**src/rtl/irq_pkg.sv**
```systemverilog
// Shared definitions for the interrupt pending controller.
// Holds the default sizing constants, the vector and index types,
// and the controller state encoding.
package irq_pkg;

  localparam int N_IRQ       = 4;
  localparam int IDW         = 2;
  localparam int TMO_DEFAULT = 15;

  typedef logic [N_IRQ-1:0] irq_vec_t;
  typedef logic [IDW-1:0]   irq_id_t;

  typedef enum logic {
    IDLE  = 1'b0,
    SERVE = 1'b1
  } irq_state_e;

  // Mask with only bit 'id' set; this is the bit cleared when a service is acknowledged.
  function automatic irq_vec_t irq_onehot(input irq_id_t id);
    irq_vec_t v;
    v = '0;
    v[id] = 1'b1;
    return v;
  endfunction

endpackage : irq_pkg

```
**src/rtl/irq_edge_det.sv**
```systemverilog
// Per-bit rising-edge detector with asynchronous active-high reset.
// The module exists only in builds that define IRQ_EDGE_DETECT_EN. Level-mode
// builds leave it out, so no edge detector is left behind as an unused top.
`ifdef IRQ_EDGE_DETECT_EN
module irq_edge_det #(
  parameter int W = 4
) (
  input  logic         clk,
  input  logic         rst,
  input  logic [W-1:0] d_i,
  output logic [W-1:0] rise_o
);

  logic [W-1:0] req_d_q;

  // Remember the previous sample of every line.
  always_ff @(posedge clk or posedge rst) begin
    if (rst) begin
      req_d_q <= '0;
    end else begin
      req_d_q <= d_i;
    end
  end

  assign rise_o = d_i & ~req_d_q;

endmodule : irq_edge_det
`endif

```
**src/rtl/irq_pending_ctrl.sv**
```systemverilog
// Upstream stage of the 4-to-2 priority encoder.
// Raw requests collect in a sticky pending register. The masked vector goes out
// to the external encoder. The encoder result is latched and shown as irq/irq_id
// until it is acknowledged or the timeout ends the service.
// Optional feature: define IRQ_EDGE_DETECT_EN to pend on rising edges of req_in.
// In the default build, req_in is level sensitive.
//
// state | meaning
// IDLE  | nothing presented; pick the encoder result when enc_valid is high
// SERVE | irq/irq_id held; wait for ack or timeout
module irq_pending_ctrl
  import irq_pkg::*;
#(
  parameter int N   = N_IRQ,
  parameter int IDW = $clog2(N),
  parameter int TMO = TMO_DEFAULT
) (
  input  logic           clk,
  input  logic           rst,
  input  logic [N-1:0]   req_in,
  input  logic [N-1:0]   mask,
  output logic [N-1:0]   pend_o,
  input  logic [IDW-1:0] enc_y,
  input  logic           enc_valid,
  output logic           irq,
  output logic [IDW-1:0] irq_id,
  input  logic           ack,
  output logic           timeout
);

  // Wide enough to hold TMO. The FSM leaves SERVE when cnt reaches TMO-1, so cnt never wraps.
  localparam int CW = $clog2(TMO + 1);
  localparam logic [CW-1:0] CNT_LAST = CW'(TMO - 1);
  localparam logic [N-1:0]  BIT0     = N'(1);

  irq_state_e     state_q, state_d;
  logic [N-1:0]   pend_q, pend_d;
  logic           irq_q, irq_d;
  logic [IDW-1:0] irq_id_q, irq_id_d;
  logic [CW-1:0]  cnt_q, cnt_d;
  logic           timeout_q, timeout_d;
  logic [N-1:0]   set;
  logic [N-1:0]   clr;

`ifdef IRQ_EDGE_DETECT_EN
  irq_edge_det #(
    .W (N)
  ) u_edge_det (
    .clk    (clk),
    .rst    (rst),
    .d_i    (req_in),
    .rise_o (set)
  );
`else
  assign set = req_in;
`endif

  // FSM next-state logic plus irq/irq_id/timeout updates and the ack clear mask.
  always_comb begin
    state_d   = state_q;
    irq_d     = irq_q;
    irq_id_d  = irq_id_q;
    cnt_d     = cnt_q;
    timeout_d = 1'b0;
    clr       = '0;
    unique case (state_q)
      IDLE: begin
        if (enc_valid) begin
          irq_id_d = enc_y;
          irq_d    = 1'b1;
          cnt_d    = '0;
          state_d  = SERVE;
        end
      end
      SERVE: begin
        if (ack) begin
          clr     = BIT0 << irq_id_q;
          irq_d   = 1'b0;
          state_d = IDLE;
        end else if (cnt_q == CNT_LAST) begin
          // Give up on this request but leave it pending. It is offered again after one idle cycle.
          irq_d     = 1'b0;
          timeout_d = 1'b1;
          state_d   = IDLE;
        end else begin
          cnt_d = cnt_q + CW'(1);
        end
      end
      default: begin
        state_d = IDLE;
      end
    endcase
  end

  // Pending update. If set and clear hit the same bit in one cycle, set wins and the bit stays pending.
  always_comb begin
    pend_d = (pend_q & ~clr) | set;
  end

  // Registers for state, pending bits and outputs.
  always_ff @(posedge clk or posedge rst) begin
    if (rst) begin
      state_q   <= IDLE;
      pend_q    <= '0;
      irq_q     <= 1'b0;
      irq_id_q  <= '0;
      cnt_q     <= '0;
      timeout_q <= 1'b0;
    end else begin
      state_q   <= state_d;
      pend_q    <= pend_d;
      irq_q     <= irq_d;
      irq_id_q  <= irq_id_d;
      cnt_q     <= cnt_d;
      timeout_q <= timeout_d;
    end
  end

  assign pend_o  = pend_q & mask;
  assign irq     = irq_q;
  assign irq_id  = irq_id_q;
  assign timeout = timeout_q;

endmodule : irq_pending_ctrl

```
**config.mk**
```make
export PLATFORM = ihp-sg13g2
export DESIGN_NAME = irq_pending_ctrl
export DESIGN_NICKNAME = d
export VERILOG_FILES = /design/src/rtl/irq_pkg.sv /design/src/rtl/irq_edge_det.sv /design/src/rtl/irq_pending_ctrl.sv
export SDC_FILE = /design/constraint.sdc
export NUM_CORES = 1
export LEC_CHECK = 0
export ABC_CLOCK_PERIOD_IN_PS = 1100
export BUFFER_PORTS_ARGS = -buffer_cell sg13g2_buf_1
export CORE_AREA = 20 20 83 86
export CTS_CLUSTER_SIZE = 5
export DETAILED_ROUTE_END_ITERATION = 8
export DIE_AREA = 0 0 103 106
export PLACE_DENSITY = 0.53
export REMOVE_ABC_BUFFERS = 1
export SETUP_SLACK_MARGIN = 0.5
export SYNTH_ARGS = -nofsm -noshare
export SYNTH_HDL_FRONTEND = slang
export SYNTH_SLANG_ARGS = --single-unit
```
**constraint.sdc**
```tcl
create_clock -name clk -period 1.1 [get_ports clk]
set_clock_uncertainty 0.15 [all_clocks]
set_input_delay 0.11 -clock clk [delete_from_list [all_inputs] [get_ports clk]]
set_output_delay 0.11 -clock clk [all_outputs]
set_load 0.005 [all_outputs]
```
==> results of run 1 <==
## power by group
part           total, mW  internal (mW)  switching, mW
clock network      0.154         0.0577         0.0964
registers          0.745          0.707         0.0377
logic              0.161         0.0935         0.0680
## cell families after synthesis
kind of cell | after synthesis | share of synthesized area
and+or+nand+nor | 29 | 0.247
DFF | 13 | 0.602
AOI/OAI and AO/OA | 10 | 0.0892
muxes | 3 | 0.0515
buffers and inverters | 2 | 0.0103
## layer usage
metal   wire [um]  part of all wire  GRT usage  up-vias
Metal5          0                 0          0        -
Metal4         10            0.0047          0        0
Metal2       1320              0.62     0.0791      208
Metal1          -                 -          -      277
Metal3        805              0.38     0.0418        2
## cell type report
| type | instances | area (um^2) |
|---|---|---|
| clock buffers | 3 | 27.2 |
| clock inverters | 1 | 5.44 |
| fillers | 249 | 2380 |
| inverters | 2 | 10.9 |
| multi-input cells | 42 | 423 |
| flip-flops and latches | 13 | 642 |
| repair buffers | 33 | 283 |
## flip-flops by register name (all words and copies together), names as in the netlist
register and flops:
state_q 1, cnt_q 4, irq_id 2, irq 1, timeout 1, pend_q 4
## synthesized netlist by cell type, drive strengths merged
library cell	instances	share of area
nand3b	1	0.012
nor2b	2	0.021
a21oi	1	0.0086
mux2	3	0.051
nor2	2	0.014
o21ai	8	0.069
a21o	1	0.012
or2	1	0.0086
nand3	6	0.051
dfrbpq	13	0.60
nand2	6	0.041
inv	2	0.010
nand2b	6	0.057
and2	5	0.043
## repair_timing
| item | CTS | global route |
|---|---|---|
| endpoints found under the setup margin | 21 | 29 |
| resized for setup | 8 | 6 |
| setup buffers | 9 | 2 |
| endpoints found under the hold margin | 6 | 6 |
| pin swaps | 3 | 2 |
## critical path: stages (launching register included)
cell and delay [ps]:
dfrbpq_2 210, nor2b_2 130, nand3_1 100, mux2_1 150, o21ai_1 40
## worst min-delay path by stage
stage,from,to,slack (ps)
after CTS,req_in[1],pend_q[1]$_DFF_PP0_,-80
after floorplan,req_in[0],pend_q[0]$_DFF_PP0_,60
final,req_in[1],pend_q[1]$_DFF_PP0_,-70
after global routing,req_in[0],pend_q[0]$_DFF_PP0_,-80
after detailed placement,req_in[1],pend_q[1]$_DFF_PP0_,120
after global placement,req_in[1],pend_q[1]$_DFF_PP0_,110
==> flow_summary_export.csv, run 1 <==
group,metric,value,unit
placed_design,dp_hpwl,1640,um
worst_setup_path,r2r_end,"cnt_q[2]$_DFFE_PP0P_",
finish,utilization,0.369,
drt,num_vias,487,
die,pin_count,22,
global_routing,grt_pass1_wl,3360,um
clocking,cts_buffer_depth,2,
drt,drt_pass1_iterations,2,
global_routing,grt_max_degree,9,
die,tap_cells,0,
logic_synthesis,postSynthAreaPerCell,18.6,um^2
finish,final_common_cell,"buf_1",
logic_synthesis,synth_seq_area_share,0.602,
sta,drv_fanout,0,
sta,slew_headroom,0.934,
finish,antenna_cells,0,
die,die-area,10900,um^2
sta,fin_setup_tns,0,ps
logic_synthesis,syn_area,1060,um^2
placed_design,placed_cell_area,1220,um^2
die,die_w,103,um
sta,tightest_slew,166,ps
sta,rsz0062_at_grt,"yes",
logic_synthesis,yosys_warnings,1,
finish,instances_no_fill,94,
worst_setup_path,setup.worst_path.start,"state_q$_DFF_PP0_",
outcome,violations,"negative hold slack",
drt,viasPerCell,5.18,
die,rows,16,
power,vdd_ir_drop_max,3.43,mV
logic_synthesis,synth.ff_latch_count,13,
power,power.leakage,154,nW
sta,drv_slew,0,
drt,drtIter0Drc,14,
logic_synthesis,ys_types,16,
sta,final.min_clock_period,895,ps
die,coreArea,3770,um^2
clocking,tritoncts,"built",
worst_setup_path,critPathMaxFanout,4,
sta,finalSetupViolations,0,
sta,worst_slack,205,ps
drt,avgRoutedWirePerCell,22.7,um
clocking,cts_root_buf,"buf_2",
sta,clock.fmax,1120,MHz
sta,finalCritPeriodShare,0.813,
finish,stdcell_area,1390,um^2
clocking,clk_pin_slew,70,ps
placed_design,portBuffers,21,
hold_path,worstHoldPathCells,2,
finish,drive_above_1_share,0.202,
worst_setup_path,reg2reg_from,"state_q$_DFF_PP0_",
worst_setup_path,cp-endpoint,"cnt_q[2]$_DFFE_PP0P_",
worst_setup_path,start_kind,"flip-flop",
placed_design,dp.cells,79,
placed_design,dp_slack,136,ps
drt,drc,0,
die,die_h,106,um
clocking,numCtsBuffers,3,
placed_design,gp_congestion,0.483,
die,initial_core_util,0.280,
finish,area_delta_synth_final,31.6,%
worst_setup_path,r2r_cells,4,
finish,final_cell_mix,"25 x buf_1, 10 x dfrbpq_1, 9 x buf_2, 8 x o21ai_1, 6 x nand3_1",
sta,hold_viol,6,
finish,nets,109,
global_routing,grt_overflow_total,0,
power,power.density,762,nW/um^2
drt,drt_wl_total,2140,um
global_routing,grt_usage,0.0288,
sta,fin_hold_ws,-70.9,ps
clocking,clk_latency,170,ps
drt,drtAntennaViolNets,0,
worst_setup_path,crit_path_end_kind,"flip-flop",
worst_setup_path,path_class,"reg -> reg",
worst_setup_path,required,1010,ps
worst_setup_path,r2r_slack,210,ps
global_routing,grt_pass1_vias,513,
power,p_total,1.06,mW
outcome,status,"complete, but fails checks",
clocking,cts.sinks,13,
global_routing,grt_antenna_before_repair,0,
clocking,cts_max_level,1,
job,maxCapViolCount,0,
hold_path,hold_path_class,"in -> reg",
worst_setup_path,arrival,810,ps
logic_synthesis,synthCells,57,
Note: power is estimated with default switching activity, not from simulation.
==> run 2: changes to the inputs <==
ABC_CLOCK_PERIOD_IN_PS = 800   (was 1100)
PLACE_DENSITY = 0.55   (was 0.53)
clock period = 0.8 ns   (was 1.1 ns; I/O delays follow)
==> run 2 against run 1 <==
Compared with the run above:
- the run ends with negative hold slack, negative setup slack unresolved
- global-route usage increased by 0.19 points
- flip-flop and latch count unchanged
- critical path depth did not move
- worst setup slack worse by 300 ps
- count of clock-buffer cells in the layout unchanged
- design area up 17%
- routed wire length rose by 8.7%
- die area unchanged
- power grew 46%
- largest cell class unchanged
- highest routed layer unchanged
==> flow_summary_export.csv, run 2 (synthesized netlist as in run 1, its figures left out) <==
group,metric,value,unit
outcome,status,"complete, but fails checks",
outcome,violations,"negative hold slack, negative setup slack",
finish,antenna_cells,0,
worst_setup_path,path_class,"reg -> reg",
global_routing,grt_pass1_wl,3690,um
clocking,cts.sinks,13,
placed_design,portBuffers,21,
clocking,cts_max_level,1,
worst_setup_path,arrival,820,ps
drt,drc,0,
global_routing,grt_antenna_before_repair,0,
die,tap_cells,0,
sta,finalSetupViolations,12,
drt,drt_wl_total,2320,um
sta,finalCritPeriodShare,1.12,
global_routing,grt_pass1_vias,611,
hold_path,worstHoldPathCells,2,
clocking,clk_pin_slew,80,ps
worst_setup_path,r2r_cells,4,
placed_design,placed_cell_area,1310,um^2
finish,drive_above_1_share,0.308,
clocking,cts_buffer_depth,2,
power,vdd_ir_drop_max,4.17,mV
sta,fin_hold_ws,-106,ps
job,maxCapViolCount,0,
sta,hold_viol,8,
sta,tightest_slew,126,ps
clocking,cts_root_buf,"buf_2",
placed_design,dp.cells,90,
sta,slew_headroom,0.950,
hold_path,hp-start,"req_in[2]",
finish,area_delta_synth_final,53.5,%
global_routing,grt_max_degree,9,
hold_path,min_to,"pend_q[2]$_DFF_PP0_",
drt,num_vias,535,
finish,stdcell_area,1620,um^2
drt,avgRoutedWirePerCell,21.7,um
die,coreArea,3770,um^2
sta,worst_slack,-98.4,ps
sta,drv_fanout,0,
drt,viasPerCell,5.00,
die,die_h,106,um
finish,instances_no_fill,107,
clocking,clk_latency,180,ps
drt,drtIter0Drc,21,
sta,clock.fmax,1110,MHz
placed_design,dp_hpwl,1690,um
power,power.density,955,nW/um^2
worst_setup_path,start_kind,"flip-flop",
drt,drt_pass1_iterations,2,
finish,final_cell_mix,"31 x buf_1, 14 x buf_2, 9 x dfrbpq_1, 8 x o21ai_1, 6 x nand3_1",
clocking,numCtsBuffers,3,
finish,nets,122,
worst_setup_path,crit_path_end_kind,"flip-flop",
drt,drtAntennaViolNets,0,
clocking,tritoncts,"built",
die,die_w,103,um
die,rows,16,
worst_setup_path,required,720,ps
worst_setup_path,critPathMaxFanout,3,
worst_setup_path,r2r_slack,-100,ps
sta,drv_slew,0,
hold_path,hold_path_class,"in -> reg",
sta,fin_setup_tns,-769,ps
sta,rsz0062_at_grt,"yes",
sta,final.min_clock_period,898,ps
die,pin_count,22,
die,initial_core_util,0.280,
placed_design,gp_congestion,0.496,
global_routing,grt_usage,0.0307,
worst_setup_path,reg2reg_from,"state_q$_DFF_PP0_",
global_routing,grt_overflow_total,0,
finish,final_common_cell,"buf_1",
power,power.leakage,144,nW
worst_setup_path,r2r_end,"pend_q[3]$_DFF_PP0_",
die,die-area,10900,um^2
-- run 2: changes by cell type in the layout (fill, tap and decap cells not counted), sizes merged --
cell	delta
buf	+13
-- run 2: routing by layer --
| metal | vias up | global-route usage | routed length, um |
|---|---|---|---|
| Metal1 | 302 | - | - |
| Metal2 | 231 | 0.0795 | 1350 |
| Metal3 | 2 | 0.0481 | 965 |
| Metal4 | 0 | 0 | 9 |
| Metal5 | - | 0 | 0 |
-- run 2: per-stage QoR --
stage	utilization	setup WS [ps]	total power, mW
2_1_floorplan	-	-108	1.13
3_3_place_gp	0.346	-60.1	1.24
3_5_place_dp	0.346	-83.4	1.24
4_1_cts	0.390	-90.5	1.50
5_1_grt	0.430	-159	1.63
6_report	0.430	-98.4	1.55
-- run 2: what timing repair did --
item / in CTS / in global routing
setup buffers: 9 / 4
pin swaps: 8 / 6
resized for setup: 22 / 13
hold endpoints to repair: 8 / 16
setup endpoints to repair: 33 / 34
-- run 2: worst max-delay path by stage --
stage                       from  cells past startpoint                     to
2_1_floorplan  state_q$_DFF_PP0_                      4   cnt_q[2]$_DFFE_PP0P_
3_3_place_gp   state_q$_DFF_PP0_                      4    pend_q[3]$_DFF_PP0_
3_5_place_dp   state_q$_DFF_PP0_                      4    pend_q[3]$_DFF_PP0_
4_1_cts        state_q$_DFF_PP0_                      3  irq_id[1]$_DFFE_PP0P_
5_1_grt        state_q$_DFF_PP0_                      4    pend_q[3]$_DFF_PP0_
6_report       state_q$_DFF_PP0_                      4    pend_q[3]$_DFF_PP0_
-- run 2: worst max-delay path, stage by stage (launching register included) --
cell and delay, ps:
dfrbpq_2 210, buf_1 80, nand3_1 110, or2_1 140, a21o_1 100
-- run 2: where the power goes --
group          total, mW  internal [mW]  switching, mW
logic              0.324          0.193          0.130
clock network      0.215         0.0793          0.135
registers           1.01          0.975         0.0380
total               1.55           1.25          0.304
-- run 2: area by class of cell --
class	instances	area, um^2
clock buffer	3	27.2
sequential	13	644
timing repair buffer	46	484
multi-input combinational	42	439
inverter	2	23.6
fill	245	2150
clock inverter	1	5.44
